### config.mk
export PLATFORM = asap7
export DESIGN_NAME = fetch_stage
export DESIGN_NICKNAME = d
export VERILOG_FILES = /design/src/rtl/fetch_pkg.sv /design/src/rtl/fetch_obuf.sv /design/src/rtl/fetch_stage.sv
export SDC_FILE = /design/constraint.sdc
export NUM_CORES = 1
export LEC_CHECK = 0
export BUFFER_PORTS_ARGS = -buffer_cell BUFx2_ASAP7_75t_R
export CAP_MARGIN = 10
export CORE_MARGIN = 1
export CORE_UTILIZATION = 52
export CORNER = BC
export DETAILED_ROUTE_END_ITERATION = 8
export PLACE_DENSITY_LB_ADDON = 0.1
export SYNTH_ARGS = -nofsm -noshare
export SYNTH_HDL_FRONTEND = slang
export SYNTH_SLANG_ARGS = --single-unit
export TNS_END_PERCENT = 50
### constraint.sdc
# times in ps, capacitances in fF
create_clock -name clk -period 295 [get_ports clk]
set_input_delay 88.5 -clock clk [delete_from_list [all_inputs] [get_ports clk]]
set_output_delay 88.5 -clock clk [all_outputs]
set_load 2 [all_outputs]
### src/rtl/fetch_pkg.sv
// Shared definitions for the instruction fetch stage: FSM states and reset PC.
// Latency: none (types and constants only).
// Backpressure: none.
package fetch_pkg;

    // PC the fetch stage starts from after reset.
    localparam logic [31:0] FETCH_BASEADDR = 32'h0100_0000;

    // Fixed instruction size; sequential fetch advances by this many bytes.
    localparam int unsigned FETCH_PC_STEP = 4;

    typedef enum logic [2:0] {
        ST_IDLE = 3'd0,  // post-reset settle, or halted after a misaligned redirect
        ST_REQ  = 3'd1,  // request presented, waiting for the memory to accept it
        ST_WAIT = 3'd2,  // one request outstanding, waiting for its response
        ST_HOLD = 3'd3,  // instruction presented to decode, waiting for consume
        ST_DROP = 3'd4   // redirected while outstanding; next response is stale
    } fetch_state_e;

endpackage

### src/rtl/fetch_obuf.sv
// Output register for the fetch stage: holds insn/pc/valid presented to decode.
// Latency: 1 cycle from load_i to valid_o; clear_i drops valid_o the next cycle.
// Backpressure: none internally; contents stay put until the parent loads or clears.
//
// Ports:
//   clk, rst        clock, synchronous active-low reset
//   load_i          capture insn_i/pc_i and set valid
//   clear_i         drop valid (data left as is)
//   insn_i, pc_i    instruction word and its PC to capture
//   valid_o, insn_o, pc_o  registered view for decode
module fetch_obuf
    import fetch_pkg::*;
#(
    parameter int                DWIDTH = 32,
    parameter int                AWIDTH = 32,
    parameter logic [AWIDTH-1:0] RST_PC = AWIDTH'(FETCH_BASEADDR)
) (
    input  logic              clk,
    input  logic              rst,
    input  logic              load_i,
    input  logic              clear_i,
    input  logic [DWIDTH-1:0] insn_i,
    input  logic [AWIDTH-1:0] pc_i,
    output logic              valid_o,
    output logic [DWIDTH-1:0] insn_o,
    output logic [AWIDTH-1:0] pc_o
);

    logic              valid_q;
    logic [DWIDTH-1:0] insn_q;
    logic [AWIDTH-1:0] pc_q;

    // Load wins over clear; the parent never asserts both in one cycle.
    always_ff @(posedge clk) begin
        if (!rst) begin
            valid_q <= 1'b0;
            insn_q  <= '0;
            pc_q    <= RST_PC;
        end else if (load_i) begin
            valid_q <= 1'b1;
            insn_q  <= insn_i;
            pc_q    <= pc_i;
        end else if (clear_i) begin
            valid_q <= 1'b0;
        end
    end

    assign valid_o = valid_q;
    assign insn_o  = insn_q;
    assign pc_o    = pc_q;

endmodule

### src/rtl/fetch_stage.sv
// Instruction fetch stage: one-outstanding-request fetch FSM feeding decode.
// Latency: request 1 cycle after REQ entry, insn_valid_o 1 cycle after response (3 cycles/insn at zero mem latency).
// Backpressure: holds insn_o/pc_o while insn_ready_i=0 and issues no new request; request held until accepted.
//
// Ports:
//   clk, rst                 clock, synchronous active-low reset
//   imem_req_*               request channel to instruction memory (valid/ready, address)
//   imem_rsp_*               response from instruction memory (valid, data)
//   redirect_i/_pc_i         taken branch/jump and its target
//   insn_valid_o/_ready_i    handshake to decode; insn_o/pc_o carry the instruction
//   misalign_o               sticky flag for a misaligned redirect target
//
// Build option FETCH_MISALIGN_TRAP_EN: when defined, a redirect target with
// nonzero low two bits sets misalign_o and parks the stage in IDLE until reset.
// When undefined, the low two bits of the target are forced to zero.
module fetch_stage
    import fetch_pkg::*;
#(
    parameter int                DWIDTH   = 32,
    parameter int                AWIDTH   = 32,
    parameter logic [AWIDTH-1:0] BASEADDR = AWIDTH'(FETCH_BASEADDR)
) (
    input  logic              clk,
    input  logic              rst,
    output logic              imem_req_valid_o,
    input  logic              imem_req_ready_i,
    output logic [AWIDTH-1:0] imem_addr_o,
    input  logic              imem_rsp_valid_i,
    input  logic [DWIDTH-1:0] imem_rsp_data_i,
    input  logic              redirect_i,
    input  logic [AWIDTH-1:0] redirect_pc_i,
    output logic              insn_valid_o,
    input  logic              insn_ready_i,
    output logic [DWIDTH-1:0] insn_o,
    output logic [AWIDTH-1:0] pc_o,
    output logic              misalign_o
);

    fetch_state_e      state_q, state_d;
    logic [AWIDTH-1:0] pc_q, pc_d;
    logic              obuf_load;
    logic              obuf_clear;
    logic [AWIDTH-1:0] redir_pc;   // target as it will be loaded into pc
    logic              redir_bad;  // this redirect trips the misalign trap
    logic              halted;     // trap has fired; stage is parked

`ifdef FETCH_MISALIGN_TRAP_EN
    logic misalign_q, misalign_d;

    assign redir_pc   = redirect_pc_i;
    assign redir_bad  = redirect_i && (redirect_pc_i[1:0] != 2'b00);
    assign misalign_d = misalign_q | redir_bad;
    assign halted     = misalign_q;

    always_ff @(posedge clk) begin
        if (!rst) begin
            misalign_q <= 1'b0;
        end else begin
            misalign_q <= misalign_d;
        end
    end

    assign misalign_o = misalign_q;
`else
    assign redir_pc   = redirect_pc_i & ~(AWIDTH'(3));
    assign redir_bad  = 1'b0;
    assign halted     = 1'b0;
    assign misalign_o = 1'b0;
`endif

    always_ff @(posedge clk) begin
        if (!rst) begin
            state_q <= ST_IDLE;
            pc_q    <= BASEADDR;
        end else begin
            state_q <= state_d;
            pc_q    <= pc_d;
        end
    end

    // A redirect in REQ withdraws the request in the same cycle so memory can
    // never accept the stale address.
    assign imem_req_valid_o = (state_q == ST_REQ) && !redirect_i;
    assign imem_addr_o      = pc_q;

    always_comb begin
        state_d    = state_q;
        pc_d       = pc_q;
        obuf_load  = 1'b0;
        obuf_clear = 1'b0;

        if (redirect_i && !halted) begin
            // Redirect outranks every other event, including a decode consume.
            pc_d       = redir_pc;
            obuf_clear = 1'b1;
            if (redir_bad) begin
                state_d = ST_IDLE;
            end else if ((state_q == ST_WAIT) || (state_q == ST_DROP)) begin
                // A response in this same cycle is the stale one: drop it and
                // refetch directly; otherwise wait for it in DROP.
                state_d = imem_rsp_valid_i ? ST_REQ : ST_DROP;
            end else begin
                state_d = ST_REQ;
            end
        end else begin
            case (state_q)
                ST_IDLE: begin
                    if (!halted) begin
                        state_d = ST_REQ;
                    end
                end
                ST_REQ: begin
                    if (imem_req_ready_i) begin
                        state_d = ST_WAIT;
                    end
                end
                ST_WAIT: begin
                    if (imem_rsp_valid_i) begin
                        obuf_load = 1'b1;
                        state_d   = ST_HOLD;
                    end
                end
                ST_HOLD: begin
                    if (insn_ready_i) begin
                        pc_d       = pc_q + AWIDTH'(FETCH_PC_STEP);
                        obuf_clear = 1'b1;
                        state_d    = ST_REQ;
                    end
                end
                ST_DROP: begin
                    if (imem_rsp_valid_i) begin
                        state_d = ST_REQ;
                    end
                end
                default: begin
                    state_d = ST_IDLE;
                end
            endcase
        end
    end

    fetch_obuf #(
        .DWIDTH (DWIDTH),
        .AWIDTH (AWIDTH),
        .RST_PC (BASEADDR)
    ) u_obuf (
        .clk     (clk),
        .rst     (rst),
        .load_i  (obuf_load),
        .clear_i (obuf_clear),
        .insn_i  (imem_rsp_data_i),
        .pc_i    (pc_q),
        .valid_o (insn_valid_o),
        .insn_o  (insn_o),
        .pc_o    (pc_o)
    );

endmodule
-- Word-level counts from Yosys, hierarchy flattened
Index checks and enable logic that the tools add are counted.
- add/sub/neg operators: 1
- eq/ne operators: 8
- mux-type cells: 19
- bitwise gates (word level): 1
- reductions and logical operators: 11
- operator list (kind ; number):
    32-bit 2-to-1 mux ; 3
    32-bit by 3-bit adder with 32-bit output (second input constant) ; 1
    3-bit 2-to-1 mux ; 7
    3-bit one-hot mux with 5 select lines ; 1
    3-bit != test (second input constant) ; 4
    1-bit 2-to-1 mux ; 8
    3-bit by 2-bit == test with 1-bit output (second input constant) ; 2
    2-bit nonzero test ; 3
    2-bit AND reduction ; 2
    4-bit AND reduction ; 1
    3-bit by 1-bit == test with 1-bit output (second input constant) ; 1
    3-bit == test (second input constant) ; 1
    3-bit zero test ; 1
    2-bit OR reduction ; 1
    1-bit logical AND ; 1
    1-bit zero test ; 1
    1-bit logical OR ; 1
    1-bit NOT ; 1
- register bits: 100
- input port bits: 70
- output and inout port bits: 99
- word-level logic and storage cells: 46

-- Depth between registers and ports, before layout
Gate-level depths: netlist of run 1.
- depth after elaboration: 5
- gate-level depth with buffers: 7

-- Cells and area by module
Synthesis of run 1 repeated with hierarchy kept, for this count alone.
- cells, all modules: 578
- area, all modules: 72.258 µm²
- modules (own cells, without submodules) (module ; instances ; cells an instance ; area each (µm²)):
    fetch_obuf ; 1 ; 283 ; 38.112
    fetch_stage ; 1 ; 295 ; 34.146

-- Worst setup path after synthesis of run 1
OpenSTA, ideal clock, no wires.
- path type: in2out
- start: input redirect_i
- end: output imem_req_valid_o
- arrival time: 169.9 ps
- setup slack: 36.6 ps
- stages on the path: 4
- path buffers: 2
- path through: INVx1 -> BUFx2 -> BUFx2 -> AND4x1
- cells in the longest elaborated chain, start to end: 2
- ends and longest elaborated chain (what ; line ; text):
    from (decl) ; fetch_stage.sv:30 ; input logic redirect_i,
    1-bit zero test ; fetch_stage.sv:83 ; assign imem_req_valid_o = (state_q == ST_REQ) && !redirect_i;
    1-bit logical AND ; fetch_stage.sv:83 ;
    to (decl) ; fetch_stage.sv:25 ; output logic imem_req_valid_o,
Every way passes these cells.

-- Worst setup path after layout of run 1
- start: register state_q[0]
- end: output imem_req_valid_o
- cells in the longest elaborated chain, start to end: 2
- ends and longest elaborated chain (what ; line ; text):
    from (decl) ; fetch_stage.sv:39 ; fetch_state_e state_q, state_d;
    from (signal assigned) ; fetch_stage.sv:76 ; state_q <= state_d;
    3-bit by 1-bit == test with 1-bit output ; fetch_stage.sv:83 ;
    1-bit logical AND ; fetch_stage.sv:83 ;
Every way passes these cells.

==> key figures, run 1 <==
CTS
  • CTS H-tree lvls: 3
  • Post-CTS Hold Buffers: 0
  • Worst skew pair latency: slightly below 50 ps
  • Worst-case clock buffer depth: 2
  • Postcts setup bufs: 0
  • CTS tree: done
  • CTS root buf: BUFx4
  • Clock-pin transition on the worst setup and hold timing paths: 20 ps
  • CTS Sinks: 96
  • TritonCTS Buffers: 9
  • CTS resizes: 0

Setup path
  • Max stage delay on crit path: 49 ps
  • Cell Chain, Critical Path: INVx1, AND4x1, BUFx2
  • Crit-path max FO: 6
  • Worst path arrival time: ~160 ps
  • Worst r2r dst: imem_addr_o[6]$_SDFFE_PN0P_
  • Reg2Reg Launch Point: state_q[2]$_SDFFE_PN0P_
  • CP bufs+invs: 2
  • CP Class: flip-flop to output pin
  • Worst reg-to-reg setup slack: 63 ps
  • CP Capture Type: output pin
  • Crit path launch type: flip-flop
  • Top delay family on crit path: flip-flops
  • CP max-delay cell: DFFHQNx1
  • Worst EP required: 207 ps
  • Worst r2r path cells: 6

Power and ir drop
  • P_leak: about 52 nW
  • Peak VDD IR: ~0.0041 V
  • Pwr/cell area: 11700 mW/mm^2
  • Overall power: approximately 0.96 mW

Detailed routing
  • DRC: 0
  • Number of routed nets with antenna violations: 0
  • DRT iter0 DRCs: 86
  • Via/cell ratio: approximately 7
  • Vias: about 5400
  • Total Wirelength: 1510 um
  • Routed len/inst: 1.94 um
  • Drt pass-1 iters: 4

STA
  • Final Skew: 2.82 ps
  • RSZ-0062 raised after global routing: false
  • Fmax: 3.98 GHz
  • Setup violators final: 0
  • Slew of the pin with the lowest slew margin: 105 ps
  • Setup TNS: 0 ps
  • Period utilisation layout: 0.852
  • Max Slew Vio Count: 0
  • Slew headroom: 0.672
  • Fin. Hold Viols: 0
  • Crit path time final: 251 ps

Worst hold path
  • Hold endpoint: u_obuf.valid_o$_SDFFE_PN0P_
  • Worst Hold Class: flip-flop to flip-flop
  • Min-delay src: u_obuf.valid_o$_SDFFE_PN0P_
  • Hold Crit Depth: 2

Global route
  • Largest net degree at the start of global routing: 71
  • First-pass GRT wire length: 2350 um
  • Grt total ovfl: 0
  • Vias in the first global route: 5063
  • GR Util All Layers: 0.101

Synth
  • Share of synthesized cell area in full adder, half adder and majority cells: 0
  • Post-synth cell types: 31
  • Largest family of logic cells by synthesized area: simple AND/OR/NAND/NOR gates
  • Ys flop type: DFFHQNx1
  • Count leader, synth: INVx1
  • Xor-xnor portion of the synthesized cell area: 0.0240
  • Ys Warns: 1
  • Post-synth top cells: 101 x INVx1, 96 x DFFHQNx1, 67 x OA211x2
  • Cells after synthesis: 550
  • Compound-Gate Fraction of Synth Area: 0.215
  • Area leader, netlist: DFFHQNx1
  • Post-synthesis simple-gate area fraction: 0.238
  • Ranking of synthesized cells by area: DFFHQNx1 41%, OA211x2 11%, NAND2x1 8.5%
  • Yosys top cell area share: 0.412
  • FF+latch count, synth: 96
  • Sequential-to-total area share from yosys stat: 0.412
  • Post-synth ARST share: 0
  • Post-Syn Area: slightly below 70 um^2
  • Syn avg cell area: 0.124 um^2

Placement
  • Buffers on Ports: 161
  • Post-DP HPWL: 1110 um
  • Global placement routability congestion: 0.565
  • Post-DP Area: 80.1 um^2

Layout
  • Fraction of layout cells with a size suffix above 1: 0.437
  • Nets: between 700 and 800
  • Diode count: 0
  • Design area: a little over 80 um^2
  • Area Growth Syn to Fin: 20.6%

Floorplanning
  • Cell row count: 42
  • Starting Density: 0.526
  • Die footprint: 181 um^2
  • Chip Width: 13.4 um
  • I/O pins: approximately 170
  • Die Y-Extent: between 10 and 15 um
  • Core Area: 129 um^2

Status
  • Status: complete, no violations

Run
  • Max-cap violations: 0
## state kept, by name (all words and copies together) (netlist names)
signal          cells
u_obuf.insn_o      32
imem_addr_o        30
u_obuf.pc_o        30
state_q             3
u_obuf.valid_o      1
## tightest hold or removal path: stages (launching register included)
cell and delay [ps]:
DFFHQNx1 40, OR3x1 13, AOI21x1 6
## layout by cell type (no fill, tap or decap), types with 11 or more instances in the layout
cell type,synthesis,layout
AND2x2,17,17
AND3x1,13,13
AO21x1,11,11
AO32x1,15,15
BUFx2,42,163
DFFHQNx1,96,96
INVx1,101,101
NAND2x1,66,66
NOR2x1,14,14
OA211x2,67,67
OR3x1,21,21
OR4x1,11,11
## stage by stage
stage | setup WS, ps | hold WS [ps] | cells | utilization
finish | 43.8 | 46.2 | 779 | 0.635
global route | 36.9 | 47.6 | 779 | 0.635
CTS | 44.0 | 46.1 | 779 | 0.635
detailed placement | 21.2 | 44.8 | 764 | 0.620
global placement | 23.0 | 45.3 | 764 | 0.620
floorplan | 36.6 | 42.1 | 554 | -
## layout make-up
cell class	instances	area (um^2)
Fill cell	761	47.2
Multi-Input combinational cell	309	32.4
Sequential cell	96	28.0
Timing Repair Buffer	169	12.6
Inverter	101	4.42
Tap cell	84	2.45
Clock buffer	14	1.85
Tie cell	5	0.219
Clock inverter	1	0.0729
## logic make-up (layout without fill, tap and decap cells)
group	Yosys count	after routing
AO/OA/AOI/OAI	125	125
buffers and inverters	144	285
AND/OR/NAND/NOR	174	174
other	1	5
flip-flops	96	96
XOR/XNOR	10	10
## how the worst max path moves through the flow
stage | from | to | slack, ps | cells after the start
after floorplan | redirect_i | imem_req_valid_o | 37 | 4
after global placement | insn_ready_i | imem_addr_o[6]$_SDFFE_PN0P_ | 23 | 7
after detailed placement | insn_ready_i | imem_addr_o[6]$_SDFFE_PN0P_ | 21 | 7
after CTS | state_q[0]$_SDFFE_PN0P_ | imem_req_valid_o | 44 | 3
after global routing | state_q[0]$_SDFFE_PN0P_ | imem_req_valid_o | 37 | 3
final | state_q[0]$_SDFFE_PN0P_ | imem_req_valid_o | 44 | 3
## metal layers
layer  wire length (um)  GRT usage  share of wire
M7                    0          0              0
M6                    0          0              0
M5                   95     0.0483          0.063
M4                  151     0.0280           0.10
M3                  689      0.190           0.46
M2                  574      0.229           0.38
## power by group
| part | switching [mW] | internal, mW | leakage [nW] |
|---|---|---|---|
| Clock | 0.163 | 0.159 | 1.59 |
| Combinational | 0.0556 | 0.0605 | 34.3 |
| Sequential | 0.0162 | 0.503 | 15.7 |
Power figures use the tool's default switching activity.
==> inputs of run 2 (changes only) <==
- CORE_UTILIZATION: 52 -> 53
- SYNTH_HIERARCHICAL: not set -> 1
- SYNTH_MINIMUM_KEEP_SIZE: not set -> 0
==> key figures, run 2 <==
STA
  • RSZ-0062 raised after global routing: false
  • Final Skew: 3.43 ps (+0.605 ps)
  • Worst hold slack: 49.0 ps (+2.81 ps)
  • Fin. Hold Viols: 0 (unchanged)
  • Max Slew Vio Count: 0 (unchanged)
  • Period utilisation layout: 0.846 (-0.00531)
  • Setup violators final: 0 (unchanged)
  • Slew headroom: 0.659 (-0.0133)
  • Crit path time final: 250 ps (-1.57 ps)
  • Slew of the pin with the lowest slew margin: 109 ps (+4.25 ps)
  • Fmax: 4.01 GHz (+0.63%)
  • Setup TNS: 0 ps (unchanged)

CTS
  • CTS root buf: BUFx4
  • CTS Sinks: 98 (+2.1%)
  • Postcts setup bufs: 0 (unchanged)
  • Worst-case clock buffer depth: 2 (unchanged)
  • CTS H-tree lvls: 3 (unchanged)
  • TritonCTS Buffers: 9 (unchanged)
  • CTS resizes: 0 (unchanged)
  • Post-CTS Hold Buffers: 0 (unchanged)
  • Clock-pin transition on the worst setup and hold timing paths: 20 ps (about the same)
  • CTS tree: done
  • Worst skew pair latency: 49 ps (about the same)

Setup path
  • Crit path launch type: flip-flop
  • Worst reg-to-reg setup slack: 68 ps (+5 ps)
  • Cell Chain, Critical Path: INVx1, AND4x1, BUFx2
  • Max stage delay on crit path: 54 ps (+4 ps)
  • Worst path arrival time: 161 ps (-2 ps)
  • CP Capture Type: output pin
  • Crit. Startpoint: state_q[0]$_SDFFE_PN0P_
  • CP max-delay cell: DFFHQNx1
  • CP Class: flip-flop to output pin
  • Crit-path max FO: 7 (+1)
  • Reg2Reg Launch Point: imem_addr_o[5]$_SDFFE_PN0P_
  • Top delay family on crit path: flip-flops
  • CP bufs+invs: 2 (unchanged)
  • Worst EP required: 207 ps (about the same)

Power and ir drop
  • Sequential share of power: 0.552 (+0.009)
  • Switching fraction of total power: 0.252 (+0.00714)
  • P_sw: 0.243 mW (+3.5%)
  • Pwr/cell area: 11400 mW/mm^2 (-2.5%)
  • Int Power: 0.720 mW (-0.36%)
  • Clock power frac: 0.317 (-0.019)
  • P_leak: 52.5 nW (+1.8%)
  • Peak VDD IR: 0.00562 V (+38%)
  • Comb power frac: 0.131 (+0.010)

Detailed routing
  • Vias: 5509 (+2.4%)
  • Total Wirelength: 1570 um (+3.7%)
  • WL M3: 692 um (+0.44%)
  • Number of routed nets with antenna violations: 0 (unchanged)
  • DRT iter0 DRCs: 163 (+90%)
  • DRC: 0 (unchanged)
  • Drt pass-1 iters: 4 (unchanged)
  • DR WL M4: 194 um (+28%)
  • M2 Wirelength: 589 um (+2.6%)
  • Routed len/inst: 1.94 um (+0.11%)
  • Via/cell ratio: 6.83 (-1.2%)

Layout
  • Fill cell count: 720 (-5.4%)
  • Fraction of layout cells with a size suffix above 1: 0.432 (-0.00587)
  • FF+latch area: 28.6 um^2 (+2.1%)
  • Nets: 790 (+3.8%)
  • Area Growth Syn to Fin: 17.2%
  • Multi-input logic area: 34.1 um^2 (+5.3%)
  • Diode count: 0 (unchanged)
  • Most common cell after layout, fill and taps aside: BUFx2
  • Commonest cells after routing, fill and taps aside: 164 x BUFx2, 107 x INVx1, 98 x DFFHQNx1

Floorplanning
  • Chip Width: 13.7 um (+1.8%)
  • Die footprint: 187 um^2 (+3.6%)
  • Cell row count: 42 (unchanged)
  • I/O pins: 169 (unchanged)
  • Starting Density: 0.549 (+0.0224)
  • Core Area: 132 um^2 (+1.9%)
  • Die Y-Extent: 13.7 um (+1.8%)

Global route
  • Vias in the first global route: 5135 (+1.4%)
  • First-pass GRT wire length: 2420 um (+3.0%)
  • Grt total ovfl: 0 (unchanged)
  • Largest net degree at the start of global routing: 52 (-27%)
  • GR Util All Layers: 0.102 (+0.00166)

Synth
  • Count leader, synth: INVx1
  • FF+latch count, synth: 98 (+2.1%)
  • Ranking of synthesized cells by area: DFFHQNx1 40%, OA211x2 12%, NAND2x1 8.4%
  • Syn avg cell area: 0.125 um^2 (+1.1%)
  • Post-synth cell types: 34 (+9.7%)
  • Post-Syn Area: 72.3 um^2 (+6.2%)
  • Yosys top cell area share: 0.395 (-0.0161)
  • Ys Warns: 33 (+32)
  • Ys flop type: DFFHQNx1
  • Cells after synthesis: 578 (+5.1%)
  • Post-synth top cells: 107 x INVx1, 98 x DFFHQNx1, 73 x OA211x2
  • Sequential-to-total area share from yosys stat: 0.395 (-0.0161)
  • Post-synth ARST share: 0 (unchanged)
  • Area leader, netlist: DFFHQNx1

Placement
  • Buffers on Ports: 163 (+1.2%)
  • Post-DP HPWL: 1180 um (+6.2%)
  • Global placement routability congestion: 0.565 (about the same)

Status
  • Status: complete, no violations

Run
  • Max-cap violations: 0 (unchanged)

Worst hold path
  • Min-delay src: u_obuf/pc_o[24]$_SDFFE_PN1P_
  • Worst Hold Class: flip-flop to flip-flop
run 2: final timing paths:
| check | cells after the start | to |
|---|---|---|
| setup / recovery | 3 | imem_req_valid_o |
| hold / removal | 2 | u_obuf/pc_o[24]$_SDFFE_PN1P_ |
| setup reg to reg | 5 | imem_addr_o[20]$_SDFFE_PN0P_ |
| hold reg to reg | 2 | u_obuf/pc_o[24]$_SDFFE_PN1P_ |
run 2: power groups by stage:
stage                     clock network (mW)  logic [mW]  registers [mW]
after floorplan                            0      0.0882           0.549
after global placement                     0       0.125           0.551
after detailed placement                   0       0.127           0.552
after CTS                              0.308       0.127           0.532
after global routing                   0.322       0.133           0.533
final                                  0.305       0.126           0.532
run 2: stage by stage:
step           cells  cell area [um^2]   util  worst slack [ps]  power [mW]
2_1_floorplan    582              72.4      -              34.7       0.637
3_5_place_dp     793              82.9  0.630              28.7       0.678
5_1_grt          807              84.7  0.643              38.9       0.987
6_report         807              84.7  0.643              45.4       0.963
4_1_cts          807              84.7  0.643              45.3       0.967
3_3_place_gp     793              82.9  0.630              31.0       0.677
run 2: layout make-up:
type,count,share of cell area
Timing Repair Buffer,171,0.151
Clock buffer,13,0.0196
Tap cell,84,0.0289
Multi-Input combinational cell,327,0.403
Inverter,108,0.0561
Clock inverter,1,0.000861
Sequential cell,98,0.337
Tie cell,5,0.00258
run 2: per-layer routing:
metal  global-route usage  up-vias  share of wire
M4                 0.0385      103           0.12
M3                  0.188      364           0.44
M6                      0        0              0
M1                      -     2221              -
M2                  0.238     2819           0.38
M5                 0.0407        2          0.059
M7                      0        -              0
run 2: cell families after synthesis:
| kind of cell | after synthesis | synth area share |
|---|---|---|
| buffers and inverters | 152 | 0.132 |
| AND/OR/NAND/NOR | 177 | 0.228 |
| flip-flops | 98 | 0.395 |
| AO/OA/AOI/OAI | 143 | 0.229 |
| other | 1 | 0.000605 |
| XOR/XNOR | 7 | 0.0159 |
run 2: worst min-delay path: cells and delay by family, from the launching register on:
| kind | cells | cell delay [ps] |
|---|---|---|
| AO/OA/AOI/OAI | 1 | 6 |
| flip-flops | 1 | 39 |
| AND/OR/NAND/NOR | 1 | 17 |
==> inputs of run 3 (changes only) <==
- ABC_AREA: not set -> 1
- CORE_UTILIZATION: 53 -> 55
- clock period: 295 -> 260 ps (I/O delays scaled with it)
==> key figures, run 3 <==
Detailed routing
  • M2 Wirelength: 717 um (+22%)
  • DR WL M4: 136 um (-30%)
  • DRT iter0 DRCs: 98 (-40%)
  • Vias: 6340 (+15%)
  • DR top layer: M5
  • Number of routed nets with antenna violations: 0 (unchanged)
  • Via/cell ratio: 6.37 (-6.7%)
  • Routed len/inst: 1.87 um (-3.8%)
  • WL M3: 908 um (+31%)
  • DRC: 0 (unchanged)
  • Total Wirelength: 1860 um (+19%)
  • Drt pass-1 iters: 3 (-1)

Synth
  • Post-synth top cells: 113 x INVx1, 102 x NOR2x2, 98 x DFFHQNx1
  • Ys Warns: 33 (unchanged)
  • Count leader, synth: INVx1
  • Ys flop type: DFFHQNx1
  • Ranking of synthesized cells by area: DFFHQNx1 31%, NOR2x2 16%, OAI21x1 11%
  • Post-synth ARST share: 0 (unchanged)
  • Sequential-to-total area share from yosys stat: 0.310 (-0.0853)
  • Yosys top cell area share: 0.310 (-0.0853)
  • FF+latch count, synth: 98 (unchanged)
  • Post-synth cell types: 31 (-8.8%)
  • Post-Syn Area: 92.1 um^2 (+28%)
  • Syn avg cell area: 0.126 um^2 (+0.54%)
  • Cells after synthesis: 733 (+27%)
  • Area leader, netlist: DFFHQNx1

Global route
  • Largest net degree at the start of global routing: 39 (-25%)
  • First-pass GRT wire length: 3000 um (+24%)
  • Grt total ovfl: 0 (unchanged)
  • Vias in the first global route: 6257 (+22%)
  • GR Util All Layers: 0.104 (+0.00129)

Setup path
  • Crit-path max FO: 5 (-2)
  • Worst EP required: 182 ps (-24 ps)
  • Worst r2r path cells: 8 (+3)
  • CP Capture Type: output pin
  • CP Class: flip-flop to output pin
  • Crit path launch type: flip-flop
  • Worst path arrival time: 174 ps (+13 ps)

Floorplanning
  • Core Area: 164 um^2 (+24%)
  • Die Y-Extent: 14.9 um (+9.3%)
  • Cell row count: 47 (+12%)
  • I/O pins: 169 (unchanged)
  • Die footprint: 223 um^2 (+19%)
  • Starting Density: 0.563 (+0.0137)
  • Chip Width: 14.9 um (+9.3%)

CTS
  • Postcts setup bufs: 0 (unchanged)
  • Clock-pin transition on the worst setup and hold timing paths: 22 ps (+2 ps)
  • Worst skew pair latency: 50 ps (about the same)
  • CTS root buf: BUFx4
  • Post-CTS Hold Buffers: 0 (unchanged)
  • CTS H-tree lvls: 3 (unchanged)
  • CTS Sinks: 98 (unchanged)
  • CTS resizes: 0 (unchanged)
  • Worst-case clock buffer depth: 2 (unchanged)
  • TritonCTS Buffers: 9 (unchanged)
  • CTS tree: done

STA
  • Final Skew: 3.50 ps (+0.0692 ps)
  • Slew of the pin with the lowest slew margin: 96.7 ps (-12.4 ps)
  • RSZ-0062 raised after global routing: false
  • Slew headroom: 0.698 (+0.0387)
  • Setup violators final: 0 (unchanged)
  • Fin. Hold Viols: 0 (unchanged)
  • Setup TNS: 0 ps (unchanged)
  • Fmax: roughly 4.0 GHz
  • Period utilisation layout: 0.970
  • Max Slew Vio Count: 0 (unchanged)
  • Crit path time final: 252 ps

Placement
  • Buffers on Ports: 163 (unchanged)
  • Post-DP HPWL: 1510 um (+29%)
  • Placed Cells: 979 (+23%)
  • Global placement routability congestion: 0.566 (+0.12%)

Layout
  • Most common cell after layout, fill and taps aside: BUFx2
  • Final std cells w/o fill: 995 (+23%)
  • Fraction of layout cells with a size suffix above 1: 0.404 (-0.0275)
  • Area Growth Syn to Fin: 15.1%
  • Nets: 966 (+22%)
  • Commonest cells after routing, fill and taps aside: 165 x BUFx2, 113 x INVx1, 102 x NOR2x2
  • Diode count: 0 (unchanged)

Worst hold path
  • Hold Crit Depth: 3 (+1)
  • Worst Hold Class: input pin to flip-flop

Status
  • Status: complete, no violations

Power and ir drop
  • Pwr/cell area: 11000 mW/mm^2 (-3.6%)
  • P_leak: 63.7 nW (+21%)
  • Peak VDD IR: 0.00322 V (-43%)

Run
  • Max-cap violations: 0 (unchanged)
run 3: cell count changes after synthesis, moves of 16 or more:
cell,delta
OR3x1,-22
NOR2x2,+102
NOR2x1,+59
AOI21x1,+37
BUFx2,-16
OR4x1,-19
OA211x2,-72
OAI21x1,+84
run 3: cell type report:
type / instances / area [um^2]
Clock inverter: 3 / 0.262
Tie cell: 5 / 0.219
Sequential cell: 98 / 28.6
Timing Repair Buffer: 188 / 14.5
Clock buffer: 13 / 1.41
Inverter: 120 / 5.38
Fill cell: 919 / 57.7
Tap cell: 94 / 2.74
Multi-Input combinational cell: 474 / 53.0
run 3: report_power, final:
group | leakage, nW | internal [mW] | switching [mW]
Combinational | 46.4 | 0.0866 | 0.134
Clock | 1.28 | 0.136 | 0.199
Sequential | 16.0 | 0.589 | 0.0183
run 3: kinds of logic (layout without fill, tap and decap cells):
group	after synthesis	in the layout	synth area share
AOI/OAI and AO/OA	175	175	0.214
and+or+nand+nor	294	294	0.352
xor gates and xnor gates	5	5	0.00870
buffers and inverters	160	324	0.114
other	1	5	0.000475
DFF	98	98	0.310
run 3: metrics by stage:
stage                     hold WS (ps)  instance area (um^2)   util  total power [mW]  setup WS, ps
final                             41.7                   106  0.648              1.16          7.72
after global routing              37.9                   106  0.648              1.19         0.405
after CTS                         39.5                   106  0.648              1.17          6.25
after detailed placement          44.5                   104  0.637             0.851          11.1
after global placement            43.9                   104  0.637             0.848          13.6
after floorplan                   47.1                  92.3      -             0.794         0.610
run 3: final timing paths:
check,slack (ps),to,from
setup / recovery,8,imem_req_valid_o,state_q[1]$_SDFFE_PN0P_
hold / removal,42,u_obuf/insn_o[3]$_SDFFE_PN0P_,imem_rsp_data_i[3]
setup reg to reg,48,u_obuf/pc_o[28]$_SDFFE_PN0P_,state_q[2]$_SDFFE_PN0P_
hold reg to reg,46,u_obuf/pc_o[24]$_SDFFE_PN1P_,u_obuf/pc_o[24]$_SDFFE_PN1P_
run 3: layer usage:
layer / vias to the layer above / GRT usage
M7: - / 0
M1: 2578 / -
M3: 306 / 0.210
M5: 0 / 0.0398
M6: 0 / 0
M4: 97 / 0.0269
M2: 3359 / 0.226
run 3: worst max-delay path, stage by stage, from the launching register on:
cell and delay, ps:
DFFHQNx1 51, NAND2x1 20, NOR2x1 17, AND2x2 21
BUFx2 15
